--- src/rtl/instr_pkg.sv ---
// instr_pkg: shared definitions for the MIPS instruction decoder and encoder.
//   - instr_type_e : instruction category codes (R / I / J / illegal)
//   - OP_*         : opcode constants used by the category checker and tests
//   - *_LSB        : bit position of each field inside the 32-bit word
//   - encode_word  : assembles a 32-bit word from category and fields
package instr_pkg;

  typedef enum logic [1:0] {
    TYPE_R   = 2'b00,
    TYPE_I   = 2'b01,
    TYPE_J   = 2'b10,
    TYPE_BAD = 2'b11
  } instr_type_e;

  localparam logic [5:0] OP_RTYPE = 6'b000000;
  localparam logic [5:0] OP_J     = 6'b000010;
  localparam logic [5:0] OP_JAL   = 6'b000011;
  localparam logic [5:0] OP_ADDI  = 6'b001000;
  localparam logic [5:0] OP_LW    = 6'b100011;
  localparam logic [5:0] OP_SW    = 6'b101011;
  localparam logic [5:0] OP_BEQ   = 6'b000100;

  localparam int OP_LSB     = 26;
  localparam int RS_LSB     = 21;
  localparam int RT_LSB     = 16;
  localparam int RD_LSB     = 11;
  localparam int SHAMT_LSB  = 6;
  localparam int FUNCT_LSB  = 0;
  localparam int IMM_LSB    = 0;
  localparam int TARGET_LSB = 0;

  // Fields that do not belong to the selected format are simply not used.
  function automatic logic [31:0] encode_word(
    input instr_type_e kind,
    input logic [5:0]  op,
    input logic [4:0]  rs,
    input logic [4:0]  rt,
    input logic [4:0]  rd,
    input logic [4:0]  shamt,
    input logic [5:0]  funct,
    input logic [15:0] imm,
    input logic [25:0] target
  );
    logic [31:0] w;
    w = '0;
    case (kind)
      TYPE_R: w = (32'(op) << OP_LSB) | (32'(rs) << RS_LSB) | (32'(rt) << RT_LSB) |
                  (32'(rd) << RD_LSB) | (32'(shamt) << SHAMT_LSB) | (32'(funct) << FUNCT_LSB);
      TYPE_I: w = (32'(op) << OP_LSB) | (32'(rs) << RS_LSB) | (32'(rt) << RT_LSB) |
                  (32'(imm) << IMM_LSB);
      TYPE_J: w = (32'(op) << OP_LSB) | (32'(target) << TARGET_LSB);
      default: w = '0;
    endcase
    return w;
  endfunction

endpackage

--- src/rtl/instr_fifo.sv ---
// instr_fifo: synchronous FIFO with first-word-fall-through output.
//   clk, rst       : clock, synchronous active-high reset (empties the FIFO)
//   push, wr_data  : write request and data (ignored while full)
//   pop            : read request (ignored while empty)
//   rd_data        : head entry, zero while empty
//   full, empty    : occupancy flags
// DEPTH must be a power of two and at least 2.
module instr_fifo #(
  parameter int DEPTH = 4,
  parameter int WIDTH = 64
) (
  input  logic             clk,
  input  logic             rst,
  input  logic             push,
  input  logic [WIDTH-1:0] wr_data,
  input  logic             pop,
  output logic [WIDTH-1:0] rd_data,
  output logic             full,
  output logic             empty
);

  localparam int PTR_W = $clog2(DEPTH);
  localparam int CNT_W = PTR_W + 1;

  typedef enum logic [1:0] {
    ST_EMPTY,
    ST_PARTIAL,
    ST_FULL
  } fifo_state_e;

  fifo_state_e      state_reg, state_next;
  logic [CNT_W-1:0] count_reg, count_next;
  logic [PTR_W-1:0] wr_ptr_reg, rd_ptr_reg;
  logic [WIDTH-1:0] mem [DEPTH];
  logic             do_push, do_pop;

  assign full    = (state_reg == ST_FULL);
  assign empty   = (state_reg == ST_EMPTY);
  assign do_push = push & ~full;
  assign do_pop  = pop & ~empty;

  // The head is read straight from storage so a word written into an empty
  // FIFO is visible one cycle later; gating keeps the output at zero while
  // the (unreset) storage holds stale data.
  assign rd_data = empty ? '0 : mem[rd_ptr_reg];

  always_comb begin
    state_next = state_reg;
    count_next = count_reg;
    if (do_push && !do_pop) begin
      count_next = count_reg + CNT_W'(1);
    end else if (do_pop && !do_push) begin
      count_next = count_reg - CNT_W'(1);
    end
    case (state_reg)
      ST_EMPTY: begin
        if (do_push) state_next = ST_PARTIAL;
      end
      ST_PARTIAL: begin
        if (do_push && !do_pop && count_reg == CNT_W'(DEPTH - 1)) begin
          state_next = ST_FULL;
        end else if (do_pop && !do_push && count_reg == CNT_W'(1)) begin
          state_next = ST_EMPTY;
        end
      end
      ST_FULL: begin
        // Push is blocked while full, so only a pop can leave this state.
        if (do_pop) state_next = ST_PARTIAL;
      end
      default: state_next = ST_EMPTY;
    endcase
  end

  always_ff @(posedge clk) begin
    if (rst) begin
      state_reg  <= ST_EMPTY;
      count_reg  <= '0;
      wr_ptr_reg <= '0;
      rd_ptr_reg <= '0;
    end else begin
      state_reg <= state_next;
      count_reg <= count_next;
      if (do_push) wr_ptr_reg <= wr_ptr_reg + PTR_W'(1);
      if (do_pop)  rd_ptr_reg <= rd_ptr_reg + PTR_W'(1);
    end
  end

  always_ff @(posedge clk) begin
    if (do_push) mem[wr_ptr_reg] <= wr_data;
  end

endmodule

--- src/rtl/instr_encoder.sv ---
// instr_encoder: assembles 32-bit MIPS words from a category plus fields,
// tags each with a sequential byte address and buffers them in a FIFO.
//   clk, rst        : clock, synchronous active-high reset
//   in_valid/ready  : request handshake; in_ready = FIFO not full
//   in_type         : 00 R, 01 I, 10 J, 11 illegal (always rejected)
//   in_op .. in_target : instruction fields
//   out_valid/ready : output handshake; word popped on out_valid & out_ready
//   out_instr, out_addr : encoded word and its byte address
//   err, err_cnt    : sticky rejection flag, saturating rejection count
// Optional: define INSTR_TYPE_CHECK_EN to also reject requests whose opcode
// does not match the category (R with op!=0, J with op not J/JAL, I with an
// R/J opcode).
module instr_encoder #(
  parameter int                DEPTH     = 4,
  parameter int                ADDR_W    = 32,
  parameter logic [ADDR_W-1:0] BASE_ADDR = '0
) (
  input  logic              clk,
  input  logic              rst,
  input  logic              in_valid,
  output logic              in_ready,
  input  logic [1:0]        in_type,
  input  logic [5:0]        in_op,
  input  logic [4:0]        in_rs,
  input  logic [4:0]        in_rt,
  input  logic [4:0]        in_rd,
  input  logic [4:0]        in_shamt,
  input  logic [5:0]        in_funct,
  input  logic [15:0]       in_imm,
  input  logic [25:0]       in_target,
  output logic              out_valid,
  input  logic              out_ready,
  output logic [31:0]       out_instr,
  output logic [ADDR_W-1:0] out_addr,
  output logic              err,
  output logic [7:0]        err_cnt
);
  import instr_pkg::*;

  instr_type_e       kind;
  logic [31:0]       word;
  logic              is_bad;
  logic              accept, push, reject, pop;
  logic              fifo_full, fifo_empty;
  logic [ADDR_W-1:0] next_addr_reg;
  logic              err_reg;
  logic [7:0]        err_cnt_reg;

  assign kind = instr_type_e'(in_type);
  assign word = encode_word(kind, in_op, in_rs, in_rt, in_rd, in_shamt,
                            in_funct, in_imm, in_target);

  always_comb begin
    is_bad = (kind == TYPE_BAD);
`ifdef INSTR_TYPE_CHECK_EN
    case (kind)
      TYPE_R:  if (in_op != OP_RTYPE) is_bad = 1'b1;
      TYPE_J:  if (in_op != OP_J && in_op != OP_JAL) is_bad = 1'b1;
      TYPE_I:  if (in_op == OP_RTYPE || in_op == OP_J || in_op == OP_JAL) is_bad = 1'b1;
      default: is_bad = 1'b1;
    endcase
`endif
  end

  // A rejected request still completes its handshake; it just never
  // reaches the FIFO and does not consume an address.
  assign in_ready  = ~fifo_full;
  assign accept    = in_valid & in_ready;
  assign push      = accept & ~is_bad;
  assign reject    = accept & is_bad;
  assign out_valid = ~fifo_empty;
  assign pop       = out_valid & out_ready;
  assign err       = err_reg;
  assign err_cnt   = err_cnt_reg;

  instr_fifo #(
    .DEPTH (DEPTH),
    .WIDTH (32 + ADDR_W)
  ) u_fifo (
    .clk     (clk),
    .rst     (rst),
    .push    (push),
    .wr_data ({word, next_addr_reg}),
    .pop     (pop),
    .rd_data ({out_instr, out_addr}),
    .full    (fifo_full),
    .empty   (fifo_empty)
  );

  always_ff @(posedge clk) begin
    if (rst) begin
      next_addr_reg <= BASE_ADDR;
      err_reg       <= 1'b0;
      err_cnt_reg   <= '0;
    end else begin
      // Wraps naturally modulo 2^ADDR_W.
      if (push) next_addr_reg <= next_addr_reg + ADDR_W'(4);
      if (reject) begin
        err_reg <= 1'b1;
        if (err_cnt_reg != 8'hFF) err_cnt_reg <= err_cnt_reg + 8'd1;
      end
    end
  end

endmodule

--- config.mk ---
export PLATFORM = ihp-sg13g2
export DESIGN_NAME = instr_encoder
export DESIGN_NICKNAME = d
export VERILOG_FILES = /design/src/rtl/instr_pkg.sv /design/src/rtl/instr_fifo.sv /design/src/rtl/instr_encoder.sv
export SDC_FILE = /design/constraint.sdc
export NUM_CORES = 1
export LEC_CHECK = 0
export BUFFER_PORTS_ARGS = -buffer_cell sg13g2_buf_4
export CAP_MARGIN = 15
export CORE_MARGIN = 20
export CORE_UTILIZATION = 35
export CTS_CLUSTER_SIZE = 4
export DETAILED_ROUTE_END_ITERATION = 8
export HOLD_SLACK_MARGIN = 0.12
export PLACE_DENSITY = 0.63
export SLEW_MARGIN = 15
export SYNTH_ARGS = -nofsm -noshare
export SYNTH_HDL_FRONTEND = slang
export SYNTH_SLANG_ARGS = --single-unit
export TNS_END_PERCENT = 50
--- constraint.sdc ---
create_clock -name clk -period 1.4 [get_ports clk]
set_input_delay 0.14 -clock clk [delete_from_list [all_inputs] [get_ports clk]]
set_output_delay 0.14 -clock clk [all_outputs]
set_load 0.05 [all_outputs]
# --- After elaboration in Yosys (flattened, before gate mapping) ---
# Memory sizes are Yosys's and may differ from the RTL's. A register that Yosys moved wholly into a read port is not among the register bits.
# Index checks and enable logic that the tools add are counted.
word_totals:
  reg_bits: 50
  ramBits: 256
  in_bits: 80
  word_cells: 65
  n_memories: 1
op_classes:
  n_addsub: 6
  n_eq_ne: 11
  mux: 13
  n_bitwise: 16
  reduce_logical: 11
memory_table:
  columns: ["name", "words", "width", "read_ports", "rd_clocked_by_memory_dff", "write_ports", "line_no", "text"]
  rows:
  - ["u_fifo.mem", 4, 64, 1, 1, 1, "instr_fifo.sv:34", "logic [WIDTH-1:0] mem [DEPTH];"]
ops:
  columns: ["cell", "n"]
  rows:
  - ["32-bit one-hot mux with 3 select lines", 1]
  - ["64-bit two-way mux", 1]
  - ["32-bit by 16-bit OR with 32-bit output", 2]
  - ["32-bit by 26-bit OR with 32-bit output", 2]
  - ["32-bit by 3-bit adder with 32-bit output, second input constant", 1]
  - ["32-bit by 11-bit OR with 32-bit output", 1]
  - ["32-bit by 21-bit OR with 32-bit output", 1]
  - ["32-bit by 6-bit OR with 32-bit output", 1]
  - ["2-bit two-way mux", 6]
  - ["8-bit by 1-bit adder with 8-bit output, second input constant", 1]
  - ["8-bit != test, second input constant", 1]
  - ["1-bit AND", 6]
  - ["2-bit equality test, second input constant", 3]
  - ["3-bit two-way mux", 2]
  - ["2-bit one-hot mux with 3 select lines", 1]
  - ["2-bit by 1-bit adder with 2-bit output, second input constant", 2]
  - ["2-bit by 1-bit equality test with 1-bit output, second input constant", 2]
  - ["1-bit logical AND", 4]
  - ["2-bit zero test", 2]
  - ["2-bit != test, second input constant", 2]
  - ["3-bit by 1-bit adder with 3-bit output, second input constant", 1]
  - ["3-bit by 1-bit equality test with 1-bit output, second input constant", 1]
  - ["3-bit by 2-bit equality test with 1-bit output, second input constant", 1]
  - ["3-bit by 1-bit != test with 1-bit output, second input constant", 1]
  - ["other kinds (7)", 11]

# --- Depth between registers and ports, before layout ---
# Gate-level depths: netlist (run 1).
depth:
  word_depth: 11
  ltp_mapped: 9
  ltp_nobuf: 6

# --- Hierarchy ---
# Synthesis (run 1) repeated with hierarchy kept, for this count alone.
hier_totals:
  cells_unflattened: 1080
  hier_area_um2: 26787.4
modules_own_cells:
  columns: ["mod", "instances", "cells_per_inst", "area_each_um2"]
  rows:
  - ["instr_fifo", 1, 766, 22255.4]
  - ["instr_encoder", 1, 314, 4532.0]

# --- Least setup slack after synthesis (run 1) ---
# OpenSTA, ideal clock, no wires.
synth_timing:
  path_kind: "register to register"
  start: "reg u_fifo.state_reg[1]"
  end: "mem u_fifo.mem[1][5]"
  setup_ns: 0.122
  t_arrival_ns: 1.109
  required_time_ns: 1.278
  path_slack_ns: 0.169
  stages_incl_launch_ff: 9
  period_less_slack_ns: 1.231
  cell_sequence: "dfrbpq_1 > nor2b_2 > inv_2 > and3_2 > buf_8 > nand3b_1 > buf_2 > buf_4 > mux2_1"
synth_via:
  elab_chain_len: 7
synth_rtl:
  columns: ["element", "line_no", "text"]
  rows:
  - ["from (decl)", "instr_fifo.sv:31", "fifo_state_e state_reg, state_next;"]
  - ["from (signal assigned)", "instr_fifo.sv:81", "state_reg <= state_next;"]
  - ["2-bit equality test *", "instr_fifo.sv:37", "assign full = (state_reg == ST_FULL);"]
  - ["1-bit inverter *", "instr_encoder.sv:67", "assign in_ready = ~fifo_full;"]
  - ["named net in_ready", "instr_encoder.sv:21", "output logic in_ready,"]
  - ["1-bit AND", "instr_encoder.sv:68", "assign accept = in_valid & in_ready;"]
  - ["1-bit AND", "instr_encoder.sv:69", "assign push = accept & ~is_bad;"]
  - ["1-bit AND *", "instr_fifo.sv:39", "assign do_push = push & ~full;"]
  - ["1-bit two-way mux *", "instr_fifo.sv:89", "if (do_push) mem[wr_ptr_reg] <= wr_data;"]
  - ["1-bit two-way mux (not written as such) *", "instr_fifo.sv:89", null]
  - ["to (decl)", "instr_fifo.sv:34", null]
# The timed path passes the listed nets; every way through them passes the cells marked *.

==> flow_summary.toml, run 1 <==
[global_routing]
overflow = 0
grt_first_pass_wirelength_mm = 78.0
antenna_found_initial = 0
grt_max_degree = 17
grt_util_all_layers = 0.0676
grt_pass1_vias = 10900

[clock_tree]
clock_latency_ns = 0.40
numCtsBuffers = 92
cts_tree = "done"
cts_sinks = 298
cts_buffer_depth = 3
htreeDepth = 4
cts.clk_slew.worst_paths_ns = 0.02
root_buffer = "buf_8"

[layout]
area_growth_pct = 40.9
final_cell_area_um2 = 36700
fin_util = 0.502
drive_gt1_frac = 0.195
diodes = 0
final_nets = 1868
largest_reg_flops = 248
layout_commonest_cell = "tiehi"
final_cell_mix = "tiehi, dfrbpq_1, mux2_1"
fillers = 3888

[floorplanning]
core.rowCount = 71
coreArea_um2 = 73000
fp.dieH_um = 313
ios = 155
initial_core_util = 0.356
die_area_um2 = 97800
taps = 0
die_x_um = 313

[timing]
fin_crit_ns = 1.42
tightestPinTransition_ns = 0.295
hold_violations = 0
clock_skew_ns = 0.00761
max_freq_mhz = 704
rsz0062_at_grt = "true"
finalMaxSlewViolations = 0
drv_fanout = 1
setup_viol = 14
setup_ws_ns = -0.0203
finalSetupTns_ns = -0.118
finalCritPeriodShare = 1.01
max_slew_margin = 0.882

[detailed_routing]
first_iter_violations = 290
route.vias.total = 9816
postRouteAntennaNets = 0
vias_per_cell = 5.48
firstDrtPassIters = 4
drc = 0
routedWlPerCell_um = 28.2
routed_wl_mm = 50.5

[placed_design]
port_buffers = 152
dpl_cell_area_um2 = 30500
detailedPlace.worstSlack_ns = 0.0560
dp.final_hpwl_mm = 37.2
gp_routability_congestion = 0.519

[worst_setup_path]
r2r_start = "u_fifo.state_reg[1]"
r2r_cells = 8
required_ns = 1.26
worstSetupStartpointType = "flop"
cp.arrival_ns = 1.28
crit_type = "reg -> out"
end_kind = "output port"
worstReg2RegEnd = "u_fifo.mem[1][48]"
crit_fanout = 7
r2r_slack_ns = 0.09

[pwr]
intPower_w = 0.0241
p_seq_frac = 0.455
p_leak_nw = 2620
p_clk_frac = 0.466
max-vdd-ir-drop_v = 0.0131
p_sw_frac = 0.165
p_switching_w = 0.00478
power_density_nw_per_um2 = 788
combPwrFrac = 0.079

[run_status]
violations = "fanout limit, setup timing"
status = "complete, but fails checks"

[logic_synthesis]
synth_seq_cells = 298
synth_area_um2 = 26000
netlist_instances = 1143
synth_top_cell_by_area = "dfrbpq_1"
syn_area_per_cell_um2 = 22.8
synth_seq_area_share = 0.561
yosysWarnings = 1
synth_top_cells_by_area = "dfrbpq_1, mux2_1, mux4_1"
synth_top_area_share = 0.561
synth_cell_types = 36

[min_path]
holdPathStages = 5
hold_path_class = "in -> reg"
holdPathEnd = "next_addr_reg[5]"
min-delay-start = "in_valid"

[run]
drv_cap = 0
## power groups by stage
stage / Clock [W] / Sequential, W / Combinational, W
2_1_floorplan: 0 / 0.0131 / 0.00147
3_3_place_gp: 0 / 0.0132 / 0.00198
3_5_place_dp: 0 / 0.0132 / 0.00201
4_1_cts: 0.0136 / 0.0132 / 0.00219
5_1_grt: 0.0140 / 0.0132 / 0.00247
6_report: 0.0135 / 0.0132 / 0.00227
## stage by stage
step	hold WS [ns]	total power (W)	std cells
after floorplan	0.262	0.0146	1441
after global placement	0.271	0.0152	1640
after detailed placement	0.276	0.0152	1640
after CTS	0.121	0.0290	1785
after global routing	0.148	0.0297	1792
final	0.144	0.0289	1792
## logic make-up (layout without fill, tap and decap cells)
| kind of cell | after synthesis | after routing | share of synthesized area |
|---|---|---|---|
| AOI/OAI and AO/OA | 122 | 122 | 0.0434 |
| xor gates and xnor gates | 36 | 36 | 0.0201 |
| buffers and inverters | 122 | 473 | 0.0521 |
| DFF | 298 | 298 | 0.561 |
| muxes | 247 | 247 | 0.220 |
| other | 2 | 300 | 0.000557 |
| and+or+nand+nor | 316 | 316 | 0.104 |
## per-layer routing
layer,part of all wire,wire (µm),GRT usage,vias up
Metal4,0.0049,247,0,0
Metal2,0.56,28000,0.168,4455
Metal5,0,0,0,-
Metal3,0.44,22200,0.108,47
Metal1,-,-,-,5314
## worst max-delay path, stage by stage, from the launching register on
cell      delay, ns
dfrbpq_2       0.24
buf_8          0.12
buf_16         0.09
mux4_1         0.24
and2_2         0.11
buf_8          0.09
## timing repair
action                                 CTS  global route
resized for setup                       72            51
setup endpoints to repair               62            73
setup buffers                            3             7
endpoints found under the hold margin  129             0
pin swaps                               13            18
hold buffers                            44             0
## synthesized netlist by cell type, drive strengths merged
| cell type | instances |
|---|---|
| dfrbpq | 298 |
| mux2 | 185 |
| buf | 111 |
| nand2 | 102 |
| and2 | 91 |
| o21ai | 87 |
| mux4 | 62 |
| nor2 | 51 |
| a21oi | 24 |
| xor2 | 24 |
| nand4 | 19 |
| nand3 | 18 |
| nor3 | 13 |
| xnor2 | 12 |
| inv | 11 |
| a22oi | 10 |
| nor2b | 8 |
| and4 | 3 |
| and3 | 2 |
| nand2b | 2 |
| nand3b | 2 |
| nor4 | 2 |
| a221oi | 1 |
| or2 | 1 |
| or3 | 1 |
| or4 | 1 |
| tiehi | 1 |
| tielo | 1 |
## worst max path at each step
stage | startpoint | cells after the start | end
5_1_grt | flop | 5 | out_addr[16]
3_5_place_dp | in_valid | 7 | next_addr_reg[10]
6_report | flop | 5 | out_instr[0]
4_1_cts | flop | 5 | out_instr[27]
3_3_place_gp | in_valid | 7 | next_addr_reg[21]
2_1_floorplan | u_fifo.state_reg[1] | 8 | u_fifo.mem[1][5]
## cell type report
type                            count  area [µm²]  share of cell area
Clock buffer                       97        4380               0.119
Inverter                           11        61.7             0.00168
Sequential cell                   298       14600               0.398
Timing Repair Buffer              364        5360               0.146
Tie cell                          300        2180              0.0593
Clock inverter                      1        7.26            0.000198
Multi-Input combinational cell    721       10100               0.275
(Power assumes the default switching activity.)
==> run 2, diff against run 1 <==
CELL_PAD_IN_SITES_DETAIL_PLACEMENT = 0   (was not set)
CELL_PAD_IN_SITES_GLOBAL_PLACEMENT = 1   (was not set)
CORE_UTILIZATION = 50   (was 35)
PLACE_DENSITY = 0.93   (was 0.63)
==> run 2 against run 1 <==
Compared with the run above: the flow finishes with violations (fanout limit); via count rose by 2.7%; critical path type unchanged; critical path depth did not move; largest cell class unchanged; clock power barely moved; core utilization rose by 22 points; sequential power barely moved; flip-flop and latch count did not move; first-iteration DRC count rose by 52%; routed wire length rose by 0.79%.
==> flow_summary.toml, run 2 (synthesized netlist as in run 1, its figures left out) <==
[run_status]
status = "complete, but fails checks"
violations = "fanout limit"

[layout]
final_nets = 1861
area_growth_pct = 40.7
layout_commonest_cell = "tiehi"
diodes = 0
drive_gt1_frac = 0.194
fin_util = 0.720
fin_cells = 1785
fillers = 1937
largest_reg_flops = 248
final_cell_mix = "tiehi, dfrbpq_1, mux2_1"

[timing]
max_freq_mhz = 714
clock_skew_ns = 0.0102
max_slew_margin = 0.875
setup_viol = 0
finalCritPeriodShare = 1.00
drv_fanout = 1
tightestPinTransition_ns = 0.313
fin_crit_ns = 1.40
setup_ws_ns = 0.000162
finalMaxSlewViolations = 0
rsz0062_at_grt = "true"
hold_violations = 0

[floorplanning]
initial_core_util = 0.512
taps = 0
die_area_um2 = 71900
fp.dieH_um = 268
ios = 155
coreArea_um2 = 50800
core.rowCount = 59
die_x_um = 268

[global_routing]
grt_max_degree = 17
overflow = 0
grt_pass1_vias = 10900
grt_util_all_layers = 0.0926
antenna_found_initial = 0
grt_first_pass_wirelength_mm = 79.1

[clock_tree]
htreeDepth = 4
cts_tree = "done"
cts_buffer_depth = 3
clock_latency_ns = 0.40
root_buffer = "buf_8"
cts_sinks = 298
cts.clk_slew.worst_paths_ns = 0.02
numCtsBuffers = 92

[placed_design]
port_buffers = 152
detailedPlace.worstSlack_ns = 0.0362
numPlacedInstances = 1631
dp.final_hpwl_mm = 36.5
gp_routability_congestion = 0.548

[worst_setup_path]
cp.arrival_ns = 1.26
end_kind = "output port"
worstSetupStartpointType = "flop"
required_ns = 1.26
crit_type = "reg -> out"
crit_fanout = 7

[detailed_routing]
routed_wl_mm = 50.9
route.vias.total = 10100
routedWlPerCell_um = 28.5
firstDrtPassIters = 5
drc = 0
postRouteAntennaNets = 0
vias_per_cell = 5.65
first_iter_violations = 441

[pwr]
p_leak_nw = 1280
max-vdd-ir-drop_v = 0.00858
power_density_nw_per_um2 = 791
power.total_w = 0.0290

[run]
drv_cap = 0

[min_path]
hold_path_class = "in -> reg"
[run 2: cell count changes in the layout (fill, tap and decap cells not counted), sizes merged]
cell / change
buf: -8
dlygate4sd2: -1
dlygate4sd3: +2
[run 2: routing by layer]
layer | wire [µm] | global-route usage
Metal2 | 29200 | 0.241
Metal3 | 20800 | 0.138
Metal4 | 916 | 0.00215
Metal5 | 32 | 0
[run 2: worst paths after layout]
path                                          start                end  slack, ns  cells after the start
worst min-delay path                     in_imm[10]  u_fifo.mem[3][42]       0.16                      4
worst max register to register  u_fifo.state_reg[0]  u_fifo.mem[0][48]       0.02                      9
worst max-delay path                           flop      out_instr[30]     0.0002                      5
worst min register to register    u_fifo.mem[0][61]  u_fifo.mem[0][61]       0.28                      2
[run 2: stage by stage]
stage | hold WS (ns) | area, µm² | setup TNS [ns]
after floorplan | 0.262 | 28200 | 0
after global placement | 0.271 | 30400 | 0
after detailed placement | 0.275 | 30400 | 0
after CTS | 0.124 | 36300 | -0.810
after global routing | 0.124 | 36600 | -3.24
final | 0.157 | 36600 | 0
[run 2: where the power goes]
group | internal (W) | switching [W] | total (W)
clock network | 0.00996 | 0.00352 | 0.0135
logic | 0.00131 | 0.000997 | 0.00231
registers | 0.0128 | 0.000344 | 0.0132
total | 0.0241 | 0.00486 | 0.0290
[run 2: worst max-delay path, stage by stage (launching register included)]
cell	delay [ns]
dfrbpq_2	0.21
buf_16	0.11
buf_16	0.09
mux4_1	0.26
and2_1	0.11
buf_8	0.09
[run 2: what timing repair did]
item / 4_1_cts / 5_1_grt
endpoints found under the hold margin: 123 / 0
hold buffers: 45 / 0
endpoints found under the setup margin: 63 / 235
resized for setup: 86 / 47
setup buffers: 3 / 8
pin swaps: 18 / 22
[run 2: area by class of cell]
| class | count | area, µm² | share of cell area |
|---|---|---|---|
| sequential | 298 | 14600 | 0.399 |
| tie | 300 | 2180 | 0.0594 |
| inverter | 11 | 61.7 | 0.00168 |
| clock buffer | 97 | 4380 | 0.120 |
| timing repair buffer | 357 | 5330 | 0.145 |
| multi-input combinational | 721 | 10100 | 0.275 |
| clock inverter | 1 | 7.26 | 0.000198 |
==> run 3, diff against run 2 <==
--- a/config.mk
+++ b/config.mk
@@ -11,9 +11,9 @@
 export CELL_PAD_IN_SITES_GLOBAL_PLACEMENT = 1
 export CORE_MARGIN = 20
-export CORE_UTILIZATION = 50
+export CORE_UTILIZATION = 53
 export CTS_CLUSTER_SIZE = 4
 export DETAILED_ROUTE_END_ITERATION = 8
 export HOLD_SLACK_MARGIN = 0.12
-export PLACE_DENSITY = 0.93
+export PLACE_DENSITY = 0.95
 export SLEW_MARGIN = 15
 export SYNTH_ARGS = -nofsm -noshare
==> constraint.sdc (replaced) <==
create_clock -name clk -period 1.75 [get_ports clk]
set_input_delay 0.35 -clock clk [delete_from_list [all_inputs] [get_ports clk]]
set_output_delay 0.35 -clock clk [all_outputs]
set_load 0.05 [all_outputs]
==> run 3 against run 2 <==
Compared with the run above: the run still ends with fanout limit unresolved; critical path depth unchanged; worst setup slack improved by 0.093 ns; core utilization up 0.93 points; global-route usage rose by 0.14 points; via count fell by 3.9%; final area decreased by 5.0%; first-iteration DRC count grew 10%; clock skew barely moved; clock-buffer cell count stayed put; die area fell by 4.8%; flip-flop and latch count stayed put; largest cell class unchanged.
==> flow_summary.toml, run 3 (synthesized netlist as in run 1, its figures left out) <==
[detailed_routing]
firstDrtPassIters = 5
postRouteAntennaNets = 0
drc = 0
first_iter_violations = 487
routed_wl_mm = 48.7
route.vias.total = 9692
vias_per_cell = 5.69
routedWlPerCell_um = 28.6

[worst_setup_path]
cp.arrival_ns = 1.31
worstReg2RegEnd = "next_addr_reg[17]"
end_kind = "output port"
r2r_slack_ns = 0.28
cp-endpoint = "out_instr[27]"
r2r_start = "next_addr_reg[7]"
crit_type = "reg -> out"
crit_fanout = 8
required_ns = 1.40
r2r_cells = 7
worstSetupStartpointType = "flop"

[layout]
area_growth_pct = 33.6
layout_commonest_cell = "tiehi"
fillers = 1807
seqCellArea_um2 = 14600
multi_input_area_um2 = 10100
final_nets = 1778
drive_gt1_frac = 0.186
final_cell_mix = "tiehi, dfrbpq_1, mux2_1"
largest_reg_flops = 248
diodes = 0

[placed_design]
detailedPlace.worstSlack_ns = 0.211
gp_routability_congestion = 0.551
dp.final_hpwl_mm = 35.6
port_buffers = 152

[pwr]
combPwrFrac = 0.071
p_sw_frac = 0.166
max-vdd-ir-drop_v = 0.0153
p_seq_frac = 0.460
p_leak_nw = 1140
intPower_w = 0.0191
p_switching_w = 0.00380
power_density_nw_per_um2 = 659
p_clk_frac = 0.469

[clock_tree]
cts_tree = "done"
clock_latency_ns = 0.40
cts_buffer_depth = 3
numCtsBuffers = 92
cts.clk_slew.worst_paths_ns = 0.02
htreeDepth = 4
root_buffer = "buf_8"
cts_sinks = 298

[timing]
fin_crit_ns = 1.66
finalMaxSlewViolations = 0
tightestPinTransition_ns = 0.378
max_slew_margin = 0.849
setup_ws_ns = 0.0935
finalSetupTns_ns = 0
finalCritPeriodShare = 0.947
hold_violations = 0
setup_viol = 0
max_freq_mhz = 604
clock_skew_ns = 0.0104
drv_fanout = 1
rsz0062_at_grt = "true"

[run_status]
violations = "fanout limit"
status = "complete, but fails checks"

[global_routing]
grt_pass1_vias = 10600
overflow = 0
grt_first_pass_wirelength_mm = 76.0
grt_util_all_layers = 0.0940
grt_max_degree = 17
antenna_found_initial = 0

[floorplanning]
coreArea_um2 = 47700
die_x_um = 262
die_area_um2 = 68500
taps = 0
fp.dieH_um = 262
ios = 155
initial_core_util = 0.546
core.rowCount = 57

[run]
drv_cap = 0

[min_path]
hold_path_class = "in -> reg"
run 3: through the flow:
step	total power, W	cell area, µm²	cells	hold WS [ns]	util
floorplan	0.0117	28200	1441	0.262	-
global placement	0.0121	30200	1602	0.271	0.633
detailed placement	0.0122	30200	1602	0.276	0.633
CTS	0.0229	34700	1702	0.131	0.728
global route	0.0235	34800	1702	0.120	0.730
finish	0.0229	34800	1702	0.149	0.730
run 3: per-layer routing:
metal	track usage	wire length [µm]	vias to the layer above
Metal4	0.000504	770	5
Metal2	0.233	26500	4459
Metal1	-	-	5136
Metal5	0	40	-
Metal3	0.151	21400	92
run 3: power groups by stage:
stage	logic, W	registers (W)	clock network (W)
CTS	0.00160	0.0105	0.0108
global route	0.00176	0.0106	0.0111
finish	0.00162	0.0105	0.0108
detailed placement	0.00156	0.0106	0
floorplan	0.00117	0.0105	0
global placement	0.00153	0.0106	0
run 3: critical path, stage by stage (launching register included):
cell and delay [ns]:
dfrbpq_2 0.23, buf_16 0.11, buf_8 0.11, mux4_1 0.26, and2_1 0.10, buf_4 0.11
run 3: how the worst min path moves through the flow:
stage / start / endpoint / slack, ns / cells past startpoint
6_report: rst / u_fifo.rd_ptr_reg[1] / 0.15 / 2
5_1_grt: rst / u_fifo.rd_ptr_reg[1] / 0.12 / 2
4_1_cts: rst / u_fifo.rd_ptr_reg[1] / 0.13 / 2
3_5_place_dp: u_fifo.mem[2][50] / u_fifo.mem[2][50] / 0.28 / 2
3_3_place_gp: u_fifo.mem[1][53] / u_fifo.mem[1][53] / 0.27 / 2
2_1_floorplan: u_fifo.mem[1][26] / u_fifo.mem[1][26] / 0.26 / 2
run 3: layout make-up:
| class | instances | share of cell area |
|---|---|---|
| repair buffers | 274 | 0.101 |
| clock inverters | 1 | 0.000209 |
| multi-input cells | 721 | 0.289 |
| clock buffers | 97 | 0.126 |
| inverters | 11 | 0.00177 |
| tie cells | 300 | 0.0626 |
| flip-flops and latches | 298 | 0.420 |
run 3: timing repair:
action                                 4_1_cts  5_1_grt
setup buffers                                1        0
cloned                                       0        0
setup endpoints to repair                   56       51
hold buffers                                 1        0
resized for setup                           21       15
endpoints found under the hold margin        1        0
pin swaps                                    1        0
